## config.mk

```make
export PLATFORM = asap7
export DESIGN_NAME = flash_player
export DESIGN_NICKNAME = d
export VERILOG_FILES = /design/src/rtl/flash_player_pkg.sv /design/src/rtl/flash_voice.sv /design/src/rtl/flash_player.sv
export SDC_FILE = /design/constraint.sdc
export NUM_CORES = 1
export LEC_CHECK = 0
export BUFFER_PORTS_ARGS = -buffer_cell BUFx2_ASAP7_75t_R
export CAP_MARGIN = 20
export CELL_PAD_IN_SITES_DETAIL_PLACEMENT = 0
export CELL_PAD_IN_SITES_GLOBAL_PLACEMENT = 1
export CORE_MARGIN = 3
export CORE_UTILIZATION = 45
export CORNER = BC
export DETAILED_ROUTE_END_ITERATION = 7
export PLACE_DENSITY = 0.8
export SETUP_SLACK_MARGIN = 20.0
export SLEW_MARGIN = 25
export SYNTH_ARGS = -nofsm -noshare
export SYNTH_HDL_FRONTEND = slang
export SYNTH_SLANG_ARGS = --single-unit
```

## constraint.sdc

```tcl
# times in ps, capacitances in fF
create_clock -name clk -period 390 [get_ports clk]
set_input_delay 19.5 -clock clk [delete_from_list [all_inputs] [get_ports clk]]
set_output_delay 19.5 -clock clk [all_outputs]
set_load 2 [all_outputs]
```

## src/rtl/flash_player_pkg.sv

```systemverilog
// Shared definitions for the flash_player three-voice playback engine.
// Holds voice count, bus widths, host register field codes, ctrl bit
// positions, the per-frame address step and the output saturation helper.
package flash_player_pkg;

    localparam int NVOICE      = 3;
    localparam int ASZ         = 24;
    localparam int DSZ         = 16;
    localparam int ACCW        = 18;
    localparam int FRAME_BYTES = 4;

    // Host register field selected by cfg_sel[1:0]
    typedef enum logic [1:0] {
        FLD_START = 2'd0,
        FLD_END   = 2'd1,
        FLD_CTRL  = 2'd2,
        FLD_RSVD  = 2'd3
    } cfg_field_e;

    localparam int CTRL_EN   = 0;
    localparam int CTRL_LOOP = 1;

    // Clamp a mixed accumulator value into the signed 16-bit output range
    function automatic logic [DSZ-1:0] sat_sample(input logic signed [ACCW-1:0] acc);
        if (acc > 18'sd32767)
            return 16'h7FFF;
        else if (acc < -18'sd32768)
            return 16'h8000;
        else
            return acc[DSZ-1:0];
    endfunction

endpackage

```

## src/rtl/flash_voice.sv

```systemverilog
// One playback voice: start/end/ptr address registers, loop flag and the
// playing flag. Advances ptr by one stereo frame on each completed frame
// and stops or wraps when the end address (or the top of flash) is reached.
// Ports:
//   clk, reset   system clock, synchronous active-high reset
//   cfg_we       host write strobe already qualified for this voice
//   cfg_field    register field being written
//   cfg_wdata    write data
//   frame_done   second word of this voice's flash cycle arrived
//   ptr          current read address
//   act          voice is playing
module flash_voice
    import flash_player_pkg::*;
(
    input  logic           clk,
    input  logic           reset,
    input  logic           cfg_we,
    input  cfg_field_e     cfg_field,
    input  logic [ASZ-1:0] cfg_wdata,
    input  logic           frame_done,
    output logic [ASZ-1:0] ptr,
    output logic           act
);

    logic [ASZ-1:0] start_addr;
    logic [ASZ-1:0] end_addr;
    logic           loop_en;
    logic [ASZ-1:0] ptr_next;
    logic           ptr_carry;
    logic           ctrl_disable;

    // Carry out of the address step means the next frame would wrap to 0
    assign {ptr_carry, ptr_next} = {1'b0, ptr} + (ASZ+1)'(FRAME_BYTES);

    // A coincident disable write owns ptr/act, so the frame step is skipped
    assign ctrl_disable = cfg_we && (cfg_field == FLD_CTRL) && !cfg_wdata[CTRL_EN];

    always_ff @(posedge clk) begin
        if (reset) begin
            start_addr <= '0;
            end_addr   <= '0;
            ptr        <= '0;
            loop_en    <= 1'b0;
            act        <= 1'b0;
        end else begin
            if (frame_done && act && !ctrl_disable) begin
                if ((ptr >= end_addr) || ptr_carry) begin
                    if (loop_en)
                        ptr <= start_addr;
                    else
                        act <= 1'b0;
                end else begin
                    ptr <= ptr_next;
                end
            end
            // Config writes come last so they win over the frame step
            if (cfg_we) begin
                case (cfg_field)
                    FLD_START: start_addr <= cfg_wdata;
                    FLD_END:   end_addr   <= cfg_wdata;
                    FLD_CTRL: begin
                        loop_en <= cfg_wdata[CTRL_LOOP];
                        if (!cfg_wdata[CTRL_EN]) begin
                            act <= 1'b0;
                        end else if (!act) begin
                            ptr <= start_addr;
                            act <= 1'b1;
                        end
                    end
                    default: ;
                endcase
            end
        end
    end

endmodule

```

## src/rtl/flash_player.sv

```systemverilog
// Three-voice flash sample player. Supplies the flash read address for the
// current cycle, captures the L/R word pair returned per cycle, mixes the
// active voices into saturated stereo output once per sample period.
// Ports:
//   clk, reset          system clock, synchronous active-high reset
//   samp_ena            sample-rate enable / frame boundary
//   cyc_num             flash cycle (0-2 voice, 3 idle)
//   addr                flash read address for the current cycle
//   data, data_stb      flash word and its valid strobe
//   cfg_we/sel/wdata    host register write port
//   voice_act           per-voice playing flags
//   out_l, out_r        mixed signed samples, out_stb marks an update
module flash_player
    import flash_player_pkg::*;
(
    input  logic              clk,
    input  logic              reset,
    input  logic              samp_ena,
    input  logic [1:0]        cyc_num,
    output logic [ASZ-1:0]    addr,
    input  logic [DSZ-1:0]    data,
    input  logic              data_stb,
    input  logic              cfg_we,
    input  logic [3:0]        cfg_sel,
    input  logic [ASZ-1:0]    cfg_wdata,
    output logic [NVOICE-1:0] voice_act,
    output logic [DSZ-1:0]    out_l,
    output logic [DSZ-1:0]    out_r,
    output logic              out_stb
);

    logic [ASZ-1:0]         voice_ptr [NVOICE];
    logic [NVOICE-1:0]      voice_frame;
    logic [1:0]             prev_cyc;
    logic                   word_cnt;
    logic                   cyc_done;
    logic [DSZ-1:0]         cap_l;
    logic signed [ACCW-1:0] acc_l;
    logic signed [ACCW-1:0] acc_r;
    logic signed [ACCW-1:0] add_l;
    logic signed [ACCW-1:0] add_r;
    logic                   cyc_chg;
    logic                   eff_cnt;
    logic                   eff_done;
    logic                   frame_done;
    logic                   act_cur;
    logic                   mix_en;

    // Idle cycle 3 parks the address on voice 0
    always_comb begin
        addr    = voice_ptr[0];
        act_cur = voice_act[0];
        case (cyc_num)
            2'd1: begin
                addr    = voice_ptr[1];
                act_cur = voice_act[1];
            end
            2'd2: begin
                addr    = voice_ptr[2];
                act_cur = voice_act[2];
            end
            default: ;
        endcase
    end

    // A strobe arriving on the clock cyc_num changes already belongs to the new cycle
    assign cyc_chg    = (cyc_num != prev_cyc);
    assign eff_cnt    = cyc_chg ? 1'b0 : word_cnt;
    assign eff_done   = cyc_chg ? 1'b0 : cyc_done;
    assign frame_done = data_stb && (cyc_num != 2'd3) && eff_cnt && !eff_done;
    assign mix_en     = frame_done && act_cur;

    assign add_l = {{(ACCW-DSZ){cap_l[DSZ-1]}}, cap_l};
    assign add_r = {{(ACCW-DSZ){data[DSZ-1]}}, data};

    for (genvar v = 0; v < NVOICE; v++) begin : g_voice
        assign voice_frame[v] = frame_done && (cyc_num == 2'(v));

        flash_voice u_voice (
            .clk        (clk),
            .reset      (reset),
            .cfg_we     (cfg_we && (cfg_sel[3:2] == 2'(v))),
            .cfg_field  (cfg_field_e'(cfg_sel[1:0])),
            .cfg_wdata  (cfg_wdata),
            .frame_done (voice_frame[v]),
            .ptr        (voice_ptr[v]),
            .act        (voice_act[v])
        );
    end

    // samp_ena aborts any partial cycle, so the word counter restarts with it
    always_ff @(posedge clk) begin
        if (reset) begin
            prev_cyc <= 2'd0;
            word_cnt <= 1'b0;
            cyc_done <= 1'b0;
            cap_l    <= '0;
        end else begin
            prev_cyc <= cyc_num;
            if (samp_ena) begin
                word_cnt <= 1'b0;
                cyc_done <= 1'b0;
            end else if (data_stb && (cyc_num != 2'd3) && !eff_done) begin
                if (!eff_cnt) begin
                    cap_l    <= data;
                    word_cnt <= 1'b1;
                    cyc_done <= 1'b0;
                end else begin
                    word_cnt <= 1'b0;
                    cyc_done <= 1'b1;
                end
            end else if (cyc_chg) begin
                word_cnt <= 1'b0;
                cyc_done <= 1'b0;
            end
        end
    end

    // A frame completing on the samp_ena clock seeds the freshly cleared accumulators
    always_ff @(posedge clk) begin
        if (reset) begin
            acc_l   <= '0;
            acc_r   <= '0;
            out_l   <= '0;
            out_r   <= '0;
            out_stb <= 1'b0;
        end else begin
            out_stb <= samp_ena;
            if (samp_ena) begin
                out_l <= sat_sample(acc_l);
                out_r <= sat_sample(acc_r);
                acc_l <= mix_en ? add_l : '0;
                acc_r <= mix_en ? add_r : '0;
            end else if (mix_en) begin
                acc_l <= acc_l + add_l;
                acc_r <= acc_r + add_r;
            end
        end
    end

endmodule

```

* Word level (Yosys, flattened, before mapping)
Index checks and enable logic that the tools add are counted.
** Operators by class
- Multiplexer cells :: 60
- Bitwise logic cells :: 2
- Equal/unequal tests :: 8
- $lt $le $gt $ge :: 7
- Add/sub/neg operators :: 5
- Reduce and logical (&&, ||, !) cells :: 46
** Operators by type and width (number)
- two-way mux 24 bit :: 21
- two-way mux 18 bit :: 6
- adder 24 x 3 -> 25 bit (second input constant) :: 3
- >= comparator 24 bit :: 3
- two-way mux 16 bit :: 4
- one-hot mux 24 bit (2 select lines) :: 1
- adder 18 x 16 -> 18 bit :: 2
- greater-than comparator 18 x 16 -> 1 bit (second input constant) :: 2
- less-than comparator 18 x 16 -> 1 bit (second input constant) :: 2
- two-way mux 1 bit :: 27
- logical AND 1 bit :: 23
- AND reduction 2 bit :: 9
- == test 2 x 1 -> 1 bit (second input constant) :: 3
- == test 2 bit (second input constant) :: 3
- zero test 2 bit :: 3
- zero test 1 bit :: 5
- logical OR 1 bit :: 3
- AND reduction 3 bit :: 1
- inequality test 2 bit :: 1
- inequality test 2 bit (second input constant) :: 1
- inverter 1 bit :: 2
- one-hot mux 1 bit (2 select lines) :: 1
- nonzero test 2 bit :: 1
- OR reduction 2 bit :: 1
** Storage, ports and cells
- Input port bits :: 51
- Register bits after elaboration :: 311

* Longest topological paths before layout
Gate-level depths: netlist (run 1).
- Depth after elaboration :: 12
- Depth in mapped cells :: 15
- Mapped depth without buffers :: 13

* Cells and area by module
From an unflattened synthesis (run 1), not the netlist that was laid out.
** Unflattened totals
- Cells, all modules :: 2690
- Area total of the unflattened synthesis :: 322.393 µm²
** By module, submodules not included
- flash_voice at g_voice[0].u_voice ... :: seq. area each 21.578 µm², cells each 539, area each 66.616 µm², times used 2
- flash_player :: seq. area each 25.952 µm², cells each 1081, area each 122.064 µm², times used 1
- flash_voice at g_voice[2].u_voice :: seq. area each 21.578 µm², cells each 531, area each 67.097 µm², times used 1

* Least setup slack after synthesis (run 1)
No wires, ideal clock.
- Path type :: reg2reg
- Start point :: register g_voice[2].u_voice.ptr[6]
- End point :: register g_voice[2].u_voice.ptr[10]
- Setup slack :: -17.3 ps
- Path buffers :: 2
- Data arrival time :: 392.3 ps
- Stages on the path, launching flop included :: 14
- Path through :: DFFHQNx1 OR5x1 OR5x1 OR5x1 OR5x1 OR3x1 OR3x1 AND3x2 BUFx3 NOR2x2 AOI21x1 BUFx3 OAI22x1 OA21x2
** On the way
- Longest elaborated chain between the ends :: 8
- Elaborated cells between the ends (all ways) :: 9
- Classes of those cells :: add/sub: 1; order compare: 1; mux: 6; reduce/logical: 1
** Ends and longest elaborated chain
- start: declaration :: line flash_voice.sv:21 : output logic [ASZ-1:0] ptr,
- start signal: assignment :: line flash_voice.sv:49 : ptr <= start_addr;
- start signal: assignment :: line flash_voice.sv:53 : ptr <= ptr_next;
- start signal: assignment :: line flash_voice.sv:66 : ptr <= start_addr;
- adder 24 x 3 -> 25 bit or >= comparator 24 bit (tied branches) :: line flash_voice.sv:33, flash_voice.sv:47
- logical OR 1 bit :: line flash_voice.sv:47 : if ((ptr >= end_addr) || ptr_carry) begin
- two-way mux 24 bit (*) :: line flash_voice.sv:47
- two-way mux 24 bit (*) :: line flash_voice.sv:46 : if (frame_done && act && !ctrl_disable) begin
- two-way mux 24 bit :: line flash_voice.sv:65 : end else if (!act) begin
- two-way mux 24 bit :: line flash_voice.sv:63 : if (!cfg_wdata[CTRL_EN]) begin
- two-way mux 24 bit :: line flash_voice.sv:58 : case (cfg_field)
- two-way mux 24 bit (*) :: line flash_voice.sv:57 : if (cfg_we) begin
Every way passes the cells marked *; elsewhere a longest branch is shown, timed or not.
A chain may end at the register's enable or synchronous reset.

* Worst setup path after layout (run 1)
- Start point :: register g_voice[0].u_voice.ptr[4]
- End point :: register g_voice[0].u_voice.ptr[18]
** On the way
- Longest elaborated chain between the ends :: 8
- Elaborated cells between the ends (all ways) :: 9
- Classes of those cells :: add/sub: 1; order compare: 1; mux: 6; reduce/logical: 1
** Ends and longest elaborated chain (line)
- start: declaration :: flash_voice.sv:21
- start signal: assignment :: flash_voice.sv:49
- start signal: assignment :: flash_voice.sv:53
- start signal: assignment :: flash_voice.sv:66
- adder 24 x 3 -> 25 bit or >= comparator 24 bit (tied branches) :: flash_voice.sv:33, flash_voice.sv:47
- logical OR 1 bit :: flash_voice.sv:47
- two-way mux 24 bit (*) :: flash_voice.sv:47
- two-way mux 24 bit (*) :: flash_voice.sv:46
- two-way mux 24 bit :: flash_voice.sv:65
- two-way mux 24 bit :: flash_voice.sv:63
- two-way mux 24 bit :: flash_voice.sv:58
- two-way mux 24 bit (*) :: flash_voice.sv:57
Marks and branches as above.

==> flow_summary.yaml, run 1 <==
cts:
  clock-sinks: 311
  cts-buffers-inserted: 19
  clockBufferDepth: 3
  cts_tree: "built"
  htreeDepth: 1
  root_buffer: "BUFx8"
  clock_latency_ps: 73
  path_clk_slew_ps: 17
setup_path:
  r2r-start: "g_voice[0].u_voice.ptr[4]"
  r2r_slack_ps: 23
  cp_top_family: "simple AND/OR/NAND/NOR gates"
  crit_required_ps: 456
  endpoint_kind: "flop"
  slowest_stage: "DFFHQNx1"
  worstPathArrival_ps: 433
  cp_slowest_stage_delay_ps: 39
  startpoint_type: "flop"
  critPathBufInv: 1
  critPathMaxFanout: 17
  timing.critical_path.to: "g_voice[0].u_voice.ptr[18]"
  rr_worst_depth: 12
  worstSetupPathDepth: 12
  path_common_cell: "OR3x1"
  worstSetupStartpoint: "g_voice[0].u_voice.ptr[4]"
  crit_chain: "OR5x1, OR3x2, OR2x2, OR4x1, OR3x1, OR3x1, OR3x1, OA211x2, BUFx4f, AND2x2, OA33x2, OA211x2"
  criticalPathCategory: "flop to flop"
  r2r_end: "g_voice[0].u_voice.ptr[18]"
route:
  viasPerCell: 8.315
  m4WireLength_um: 707
  drt-initial-drc-count: 564
  m2Wirelength_um: 2622
  drc: 0
  dr.pass1.iters: 4
  wirelength_um: 7110
  wire_per_inst_um: 2.708
  ant_nets: 0
  vias: 21840
  wl_m3_um: 3597
timing:
  hold_viol: 0
  max-slew-margin-rel_pct: 48.76
  clock_skew_ps: 8.672
  finalCritPeriodShare_pct: 94.14
  setup-violations-final: 0
  finalSetupTns_ps: 0
  min_period_ps: 367.1
  slew_viol_final: 0
  tightest_slew_ps: 164.0
  max_freq_ghz: 2.724
  grt_setup_unrepaired: "true"
die:
  start_util_pct: 45.70
  die_w_um: 30.90
  dieArea_um2: 954.6
  ios: 111
  std_cell_rows: 91
  die_y_um: 30.90
  core-area_um2: 610.3
status:
  outcome: "finished clean"
synth:
  synth_top_area_share_pct: 32.51
  ys_top_cells_by_count: "311 x DFFHQNx1, 242 x OA211x2, 233 x INVx1"
  syn_inst: 2237
  async_flop_share_pct: 0
  synth_area_leaders: "DFFHQNx1 33%, OA211x2 10%, NAND2x1 7.1%"
  ys_types: 44
  ys_ff_latch: 311
  syn_area_um2: 278.9
  syn_area_per_cell_um2: 0.1247
  syn_nets: 2290
  yosysSeqAreaShare_pct: 32.51
  synth-main-ff-cell: "DFFHQNx1"
  yosysWarningCount: 1
  synth.most_common_cell: "DFFHQNx1"
  yosysTopAreaCell: "DFFHQNx1"
cells_and_area:
  finalNonFillerCells: 2626
  area_growth_pct: 10.34
  nFillCells: 3039
  final_core_util_pct: 50.43
  nNetsFinal: 2484
  antenna_cells: 0
  drive_above_1_share_pct: 40.79
power:
  ir_drop_mv: 4.207
  powerDensity_mw_per_mm2: 8951
  p_leak_nw: 214.6
placed_design:
  dp_cells: 2426
  portBuffers: 110
  place_congestion: 0.5564
  hpwl_um: 5091
grt:
  grt_max_degree: 67
  grt_pass1_vias: 19270
  grt_overflow: 0
  globalRouteTotalUtil_pct: 8.475
  grt_pass1_wl_um: 10700
min_path:
  hold_path.class: "input port to flop"
flow_run:
  maxCapViolCount: 0
==> final cells by class <==
| cell class | instances | area, µm² | area share (%) |
|---|---|---|---|
| tap | 182 | 5.307 | 1.724 |
| clock buffer | 29 | 8.004 | 2.601 |
| inverter | 233 | 10.22 | 3.321 |
| clock inverter | 5 | 0.5540 | 0.1800 |
| sequential | 311 | 90.69 | 29.46 |
| multi-input combinational | 1516 | 165.0 | 53.62 |
| timing repair buffer | 350 | 27.96 | 9.086 |
==> power by group <==
group / internal (mW) / total (mW) / switching [mW] / leakage (nW)
Clock: 0.591 / 1.06 / 0.465 / 8.40
Combinational: 0.209 / 0.444 / 0.235 / 155
Sequential: 1.23 / 1.26 / 0.0264 / 51.2
Total: 2.03 / 2.76 / 0.726 / 215
==> timing repair <==
action,4_1_cts,5_1_grt
pin swaps,3,9
setup buffers,5,17
endpoints found under the hold margin,185,0
setup endpoints to repair,25,26
hold buffers,142,0
gates cloned,0,2
resized for setup,2,7
==> state kept, by name, summed over array words and instances (netlist names) <==
name	count
g_voice.u_voice.end_addr	72
g_voice.u_voice.ptr	72
g_voice.u_voice.start_addr	72
acc_l	18
acc_r	18
cap_l	16
out_l	16
out_r	16
g_voice.u_voice.act	3
g_voice.u_voice.loop_en	3
prev_cyc	2
cyc_done	1
out_stb	1
word_cnt	1
==> cell usage in the layout (no fill, tap or decap), types with 12 or more instances in the layout <==
master and instances:
OR4x1 12, XNOR2x2 78, OA211x2 242, BUFx2 253
OA22x2 15, OA21x2 88, AO32x1 17, AND2x2 76
DFFHQNx1 311, OAI22x1 13, MAJx2 30, NAND2x1 225
AOI21x1 71, BUFx3 85, BUFx16f 16, AOI211x1 14
AO21x1 163, OR5x1 18, INVx1 232, OA222x2 13
XOR2x2 16, OR3x1 92, AO22x1 64, OAI21x1 42
AND3x1 58, NOR2x1 62, OR2x2 38, AO221x1 17
==> cell families (layout without fill, tap and decap cells) <==
group	count (synthesis)	count (layout)	synth area share (%)
xor+xnor	94	94	5.405
fa+ha+maj	32	32	1.558
compound gates	785	786	32.54
simple gates	604	604	19.54
flops	311	311	32.51
buf+inv	411	617	8.437
==> metal layers <==
| metal | part of all wire (%) | GRT usage [%] | vias up |
|---|---|---|---|
| M7 | 0 | 0 | - |
| M6 | 0 | 0 | 0 |
| M5 | 2.6 | 1.481 | 0 |
| M4 | 9.9 | 1.924 | 114 |
| M3 | 51 | 18.15 | 1261 |
| M2 | 37 | 19.18 | 12190 |
| M1 | - | - | 8275 |
==> worst min-delay path by stage <==
| stage | startpoint | to | slack, ps | cells past startpoint |
|---|---|---|---|---|
| after detailed placement | out_l[4] | out_l[4] | 45 | 2 |
| after global routing | data[0] | acc_r[0] | 0.4 | 4 |
| after global placement | out_r[6] | out_r[6] | 45 | 2 |
| after CTS | data[0] | acc_r[0] | 0.1 | 4 |
| final | data[0] | acc_r[0] | 3 | 4 |
| after floorplan | cyc_num[0] | prev_cyc[0] | 22 | 1 |
==> stage by stage <==
step                instance area [µm²]  hold WS, ps  total power [mW]  setup WS (ps)
floorplan                         279.4        22.46             1.629         -5.354
global placement                  286.0        44.72             1.680          6.637
detailed placement                286.0        44.80             1.684          5.626
CTS                               305.5       0.1307             2.740          21.88
global route                      307.8       0.3954             2.809          14.53
finish                            307.8        3.193             2.755          22.86
==> worst reg2reg max path, delay by kind of cell, from the launching register on <==
family | cells | stage delay, ps
AND/OR/NAND/NOR | 8 | 214
AO/OA/AOI/OAI | 3 | 83
flip-flops | 1 | 39
buffers and inverters | 1 | 24
No activity file was read; power rests on OpenSTA's default activity.
==> run 2, diff against run 1 <==
--- a/config.mk
+++ b/config.mk
@@ -7,12 +7,13 @@
 export LEC_CHECK = 0
 export BUFFER_PORTS_ARGS = -buffer_cell BUFx2_ASAP7_75t_R
 export CAP_MARGIN = 20
-export CELL_PAD_IN_SITES_DETAIL_PLACEMENT = 0
+export CELL_PAD_IN_SITES_DETAIL_PLACEMENT = 1
 export CELL_PAD_IN_SITES_GLOBAL_PLACEMENT = 1
 export CORE_MARGIN = 3
 export CORE_UTILIZATION = 45
 export CORNER = BC
 export DETAILED_ROUTE_END_ITERATION = 7
+export GPL_TIMING_DRIVEN = 0
 export PLACE_DENSITY = 0.8
 export SETUP_SLACK_MARGIN = 20.0
 export SLEW_MARGIN = 25
==> flow_summary.yaml, run 2 (same netlist as run 1, synthesis figures left out) <==
power:
  p_sw_uw: 749.9
  p_seq_share_pct: 45.7
  p_int_mw: 1.982
  powerDensity_mw_per_mm2: 8754
  clockPowerShare_pct: 36.4
  power.total_mw: 2.733
  p_leak_nw: 218.5
  p_comb_share_pct: 17.9
  ir_drop_mv: 4.333
  p_sw_share_pct: 27.44
die:
  die_y_um: 30.90
  core-area_um2: 610.3
  std_cell_rows: 91
  start_util_pct: 45.70
  dieArea_um2: 954.6
  die_w_um: 30.90
  ios: 111
grt:
  grt_pass1_vias: 21270
  grt_pass1_wl_um: 12780
  grt_max_degree: 23
  grt_overflow: 0
  globalRouteTotalUtil_pct: 10.57
placed_design:
  hpwl_um: 6491
  portBuffers: 105
  place_congestion: 0.6118
cts:
  path_clk_slew_ps: 21
  clockBufferDepth: 3
  clock-sinks: 311
  htreeDepth: 1
  root_buffer: "BUFx8"
  cts_tree: "built"
  clock_latency_ps: 74
  cts-buffers-inserted: 19
cells_and_area:
  nNetsFinal: 2565
  largestRegisters: "g_voice.u_voice.end_addr: 72 flops, g_voice.u_voice.ptr: 72 flops, g_voice.u_voice.start_addr: 72 flops"
  area_growth_pct: 11.91
  multi_input_area_um2: 164.8
  nFillCells: 4180
  mostFrequentLayoutCell: "BUFx2"
  final_cell_mix: "376 x BUFx2, 301 x DFFHQNx1, 242 x OA211x2"
  drive_above_1_share_pct: 43.12
  register_area_um2: 90.83
  antenna_cells: 0
route:
  wirelength_um: 8881
  drt-initial-drc-count: 516
  viasPerCell: 8.571
  m2Wirelength_um: 3186
  ant_nets: 0
  m4WireLength_um: 1054
  vias: 23190
  wire_per_inst_um: 3.283
  drc: 0
  dr.pass1.iters: 4
  wl_m3_um: 4355
timing:
  setup-violations-final: 0
  fin_hold_ws_ps: 0.6264
  grt_setup_unrepaired: "true"
  hold_viol: 0
  finalCritPeriodShare_pct: 95.49
  slew_viol_final: 0
  max-slew-margin-rel_pct: 71.79
  tightest_slew_ps: 90.28
  clock_skew_ps: 9.336
  max_freq_ghz: 2.685
  min_period_ps: 372.4
  finalSetupTns_ps: 0
setup_path:
  criticalPathCategory: "flop to flop"
  critPathMaxFanout: 7
  crit_required_ps: 449
  startpoint_type: "flop"
  worstPathArrival_ps: 431
  endpoint_kind: "flop"
flow_run:
  maxCapViolCount: 0
min_path:
  hold_path.class: "input port to flop"
status:
  outcome: "finished clean"
run 2: cell count changes in the layout (fill, tap and decap cells not counted), sizes merged:
cell	before	now
INV	238	236
BUF	379	461
AO21	164	163
run 2: worst paths after layout:
kind | startpoint | slack, ps | cells after the start | endpoint
hold / removal | cfg_wdata[10] | 0.6 | 4 | g_voice[2].u_voice.end_addr[10]
setup reg to reg | g_voice[2].u_voice.ptr[5] | 18 | 12 | g_voice[2].u_voice.ptr[16]
hold reg to reg | g_voice[0].u_voice.start_addr[3] | 41 | 1 | g_voice[0].u_voice.ptr[3]
setup / recovery | g_voice[2].u_voice.ptr[5] | 18 | 12 | g_voice[2].u_voice.ptr[16]
run 2: area by class of cell:
type / count / share of cell area (%)
plain buffers: 178 / 4.554
clock buffers: 29 / 2.359
clock inverters: 3 / 0.1028
inverters: 233 / 3.265
multi-input cells: 1515 / 52.79
flip-flops and latches: 311 / 29.10
well taps: 182 / 1.700
repair buffers: 254 / 6.133
run 2: critical path, cell delays in order (launching register included):
cell	delay, ps
DFFHQNx2	44
OR5x1	39
OR5x2	42
OR5x1	33
OR5x1	33
OR3x1	25
OR3x1	21
AND3x2	19
OR2x2	20
AO21x2	25
BUFx6f	19
OA211x2	24
NOR2x1	7
run 2: timing repair:
| action | 4_1_cts | 5_1_grt |
|---|---|---|
| gates resized for setup | 21 | 7 |
| pin swaps | 14 | 11 |
| setup buffers | 26 | 9 |
| endpoints found under the setup margin | 73 | 43 |
| hold endpoints to repair | 186 | 1 |
| hold buffers | 110 | 1 |
| gates cloned | 1 | 2 |
run 2: metrics by stage:
stage                     util [%]  area (µm²)  setup WS (ps)  instances
after CTS                    50.93       310.8          21.17       2693
final                        51.14       312.1          17.59       2705
after floorplan                  -       279.4         -5.354       2237
after global routing         51.14       312.1          15.82       2705
after global placement       47.90       292.3         -39.91       2524
after detailed placement     47.90       292.3         -43.37       2524
run 2: power by group through the flow:
stage	logic (mW)	registers [mW]	clock network (mW)
global route	0.503	1.25	1.02
CTS	0.475	1.25	0.992
detailed placement	0.436	1.29	0
finish	0.490	1.25	0.994
global placement	0.432	1.29	0
floorplan	0.343	1.29	0
run 2: layer usage:
layer | track usage [%] | vias to the layer above | part of all wire [%]
M2 | 23.48 | 13130 | 36
M4 | 2.886 | 167 | 12
M6 | 0 | 0 | 0.011
M7 | 0 | - | 0
M1 | - | 8434 | -
M5 | 2.319 | 2 | 3.2
M3 | 22.27 | 1457 | 49
==> run 3, diff against run 2 <==
--- a/config.mk
+++ b/config.mk
@@ -15,6 +15,7 @@
 export DETAILED_ROUTE_END_ITERATION = 7
 export GPL_TIMING_DRIVEN = 0
 export PLACE_DENSITY = 0.8
+export REMOVE_ABC_BUFFERS = 1
 export SETUP_SLACK_MARGIN = 20.0
 export SLEW_MARGIN = 25
 export SYNTH_ARGS = -nofsm -noshare
==> flow_summary.yaml, run 3 (same netlist as run 1, synthesis figures left out) <==
cts:
  path_clk_slew_ps: 15
  clock_latency_ps: 73
  htreeDepth: 1
  cts_tree: "built"
  root_buffer: "BUFx8"
  clock-sinks: 311
  cts-buffers-inserted: 18
  clockBufferDepth: 3
power:
  p_sw_share_pct: 27.14
  p_comb_share_pct: 17.3
  clockPowerShare_pct: 35.8
  p_int_mw: 1.954
  p_sw_uw: 727.9
  ir_drop_mv: 3.865
  powerDensity_mw_per_mm2: 8780
  p_leak_nw: 212.2
  power.total_mw: 2.682
  p_seq_share_pct: 46.9
route:
  wirelength_um: 7578
  viasPerCell: 8.517
  dr.pass1.iters: 6
  m4WireLength_um: 691
  vias: 21970
  drc: 0
  drt-initial-drc-count: 474
  wl_m3_um: 3967
  ant_nets: 0
  m2Wirelength_um: 2748
  wire_per_inst_um: 2.937
setup_path:
  criticalPathCategory: "flop to flop"
  startpoint_type: "flop"
  crit_required_ps: 454
  cp_top_family: "simple AND/OR/NAND/NOR gates"
  cp_slowest_stage_delay_ps: 44
  crit_chain: "OR5x1, OR5x1, OR5x1, OR5x1, OR3x1, OR3x1, AND3x4, OR2x2, AO21x2, BUFx6f, OAI22x1, OA21x2"
  slowest_stage: "DFFHQNx2"
  critPathMaxFanout: 8
  endpoint_kind: "flop"
  path_common_cell: "OR5x1"
  worstPathArrival_ps: 441
  critPathBufInv: 1
cells_and_area:
  finalNonFillerCells: 2580
  area_growth_pct: 9.513
  final_cell_mix: "297 x DFFHQNx1, 245 x OA211x2, 233 x BUFx2"
  nNetsFinal: 2440
  largestRegisters: "g_voice.u_voice.end_addr: 72 flops, g_voice.u_voice.ptr: 72 flops, g_voice.u_voice.start_addr: 72 flops"
  mostFrequentLayoutCell: "DFFHQNx1"
  final_core_util_pct: 50.05
  register_area_um2: 90.89
  drive_above_1_share_pct: 40.78
  antenna_cells: 0
  nFillCells: 4013
  multi_input_area_um2: 166.1
die:
  ios: 111
  dieArea_um2: 954.6
  die_y_um: 30.90
  start_util_pct: 45.70
  die_w_um: 30.90
  core-area_um2: 610.3
  std_cell_rows: 91
timing:
  worst_slack_ps: 12.33
  max-slew-margin-rel_pct: 22.31
  max_freq_ghz: 2.648
  finalCritPeriodShare_pct: 96.84
  grt_setup_unrepaired: "true"
  tightest_slew_ps: 248.6
  setup-violations-final: 0
  slew_viol_final: 0
  fin_hold_ws_ps: 2.591
  clock_skew_ps: 7.321
  hold_viol: 0
  min_period_ps: 377.7
min_path:
  hold_path.class: "input port to flop"
grt:
  globalRouteTotalUtil_pct: 8.940
  grt_overflow: 0
  grt_pass1_wl_um: 11230
  use_m4_pct: 2.238
  grtUsagem2_pct: 19.43
  grt_pass1_vias: 20040
  grt_use_m3_pct: 19.83
  grt_max_degree: 66
  top_usage_layer: "M3"
placed_design:
  place_congestion: 0.5821
  hpwl_um: 5079
  portBuffers: 110
  dpl_worst_slack_ps: -112.1
  dp_cells: 2357
flow_run:
  maxCapViolCount: 0
status:
  outcome: "finished clean"
-- run 3: area by class of cell --
cell class / instances / area share [%]
tap: 182 / 1.737
multi-input combinational: 1520 / 54.37
clock inverter: 2 / 0.1480
sequential: 311 / 29.76
inverter: 233 / 3.346
clock buffer: 29 / 2.315
timing repair buffer: 303 / 8.324
-- run 3: through the flow --
stage | setup TNS, ps | instance area [µm²]
floorplan | -7598 | 265.6
global placement | -109086 | 278.9
detailed placement | -5971 | 281.0
CTS | 0 | 302.3
global route | 0 | 305.5
finish | 0 | 305.5
-- run 3: power by group through the flow --
stage / clock (mW) / sequential (mW) / combinational [mW]
global route: 0.994 / 1.26 / 0.480
finish: 0.961 / 1.26 / 0.464
floorplan: 0 / 1.29 / 0.290
CTS: 0.962 / 1.26 / 0.443
detailed placement: 0 / 1.30 / 0.385
global placement: 0 / 1.30 / 0.379
-- run 3: what timing repair did --
item                                    4_1_cts  5_1_grt
endpoints found under the setup margin       77       42
setup buffers                                41       24
resized for setup                            24        7
hold endpoints to repair                    189        2
gates cloned                                  4        2
pin swaps                                    19       24
hold buffers                                117        2
-- run 3: routing by layer --
layer / up-vias / part of all wire, %
M1: 8196 / -
M2: 12560 / 36
M3: 1104 / 52
M4: 109 / 9.1
M5: 6 / 2.2
M6: 2 / 0
M7: - / 0.013
-- run 3: final timing paths --
path | from | end | slack (ps) | cells after the start
worst min register to register | g_voice[0].u_voice.start_addr[3] | g_voice[0].u_voice.ptr[3] | 44 | 1
worst max-delay path | g_voice[2].u_voice.ptr[3] | g_voice[2].u_voice.ptr[11] | 12 | 12
worst max register to register | g_voice[2].u_voice.ptr[3] | g_voice[2].u_voice.ptr[11] | 12 | 12
worst min-delay path | cfg_wdata[23] | g_voice[2].u_voice.start_addr[23] | 3 | 4
-- run 3: worst min-delay path, stage by stage --
cell     delay, ps
BUFx2           10
BUFx2           13
BUFx2           19
OA211x2         24
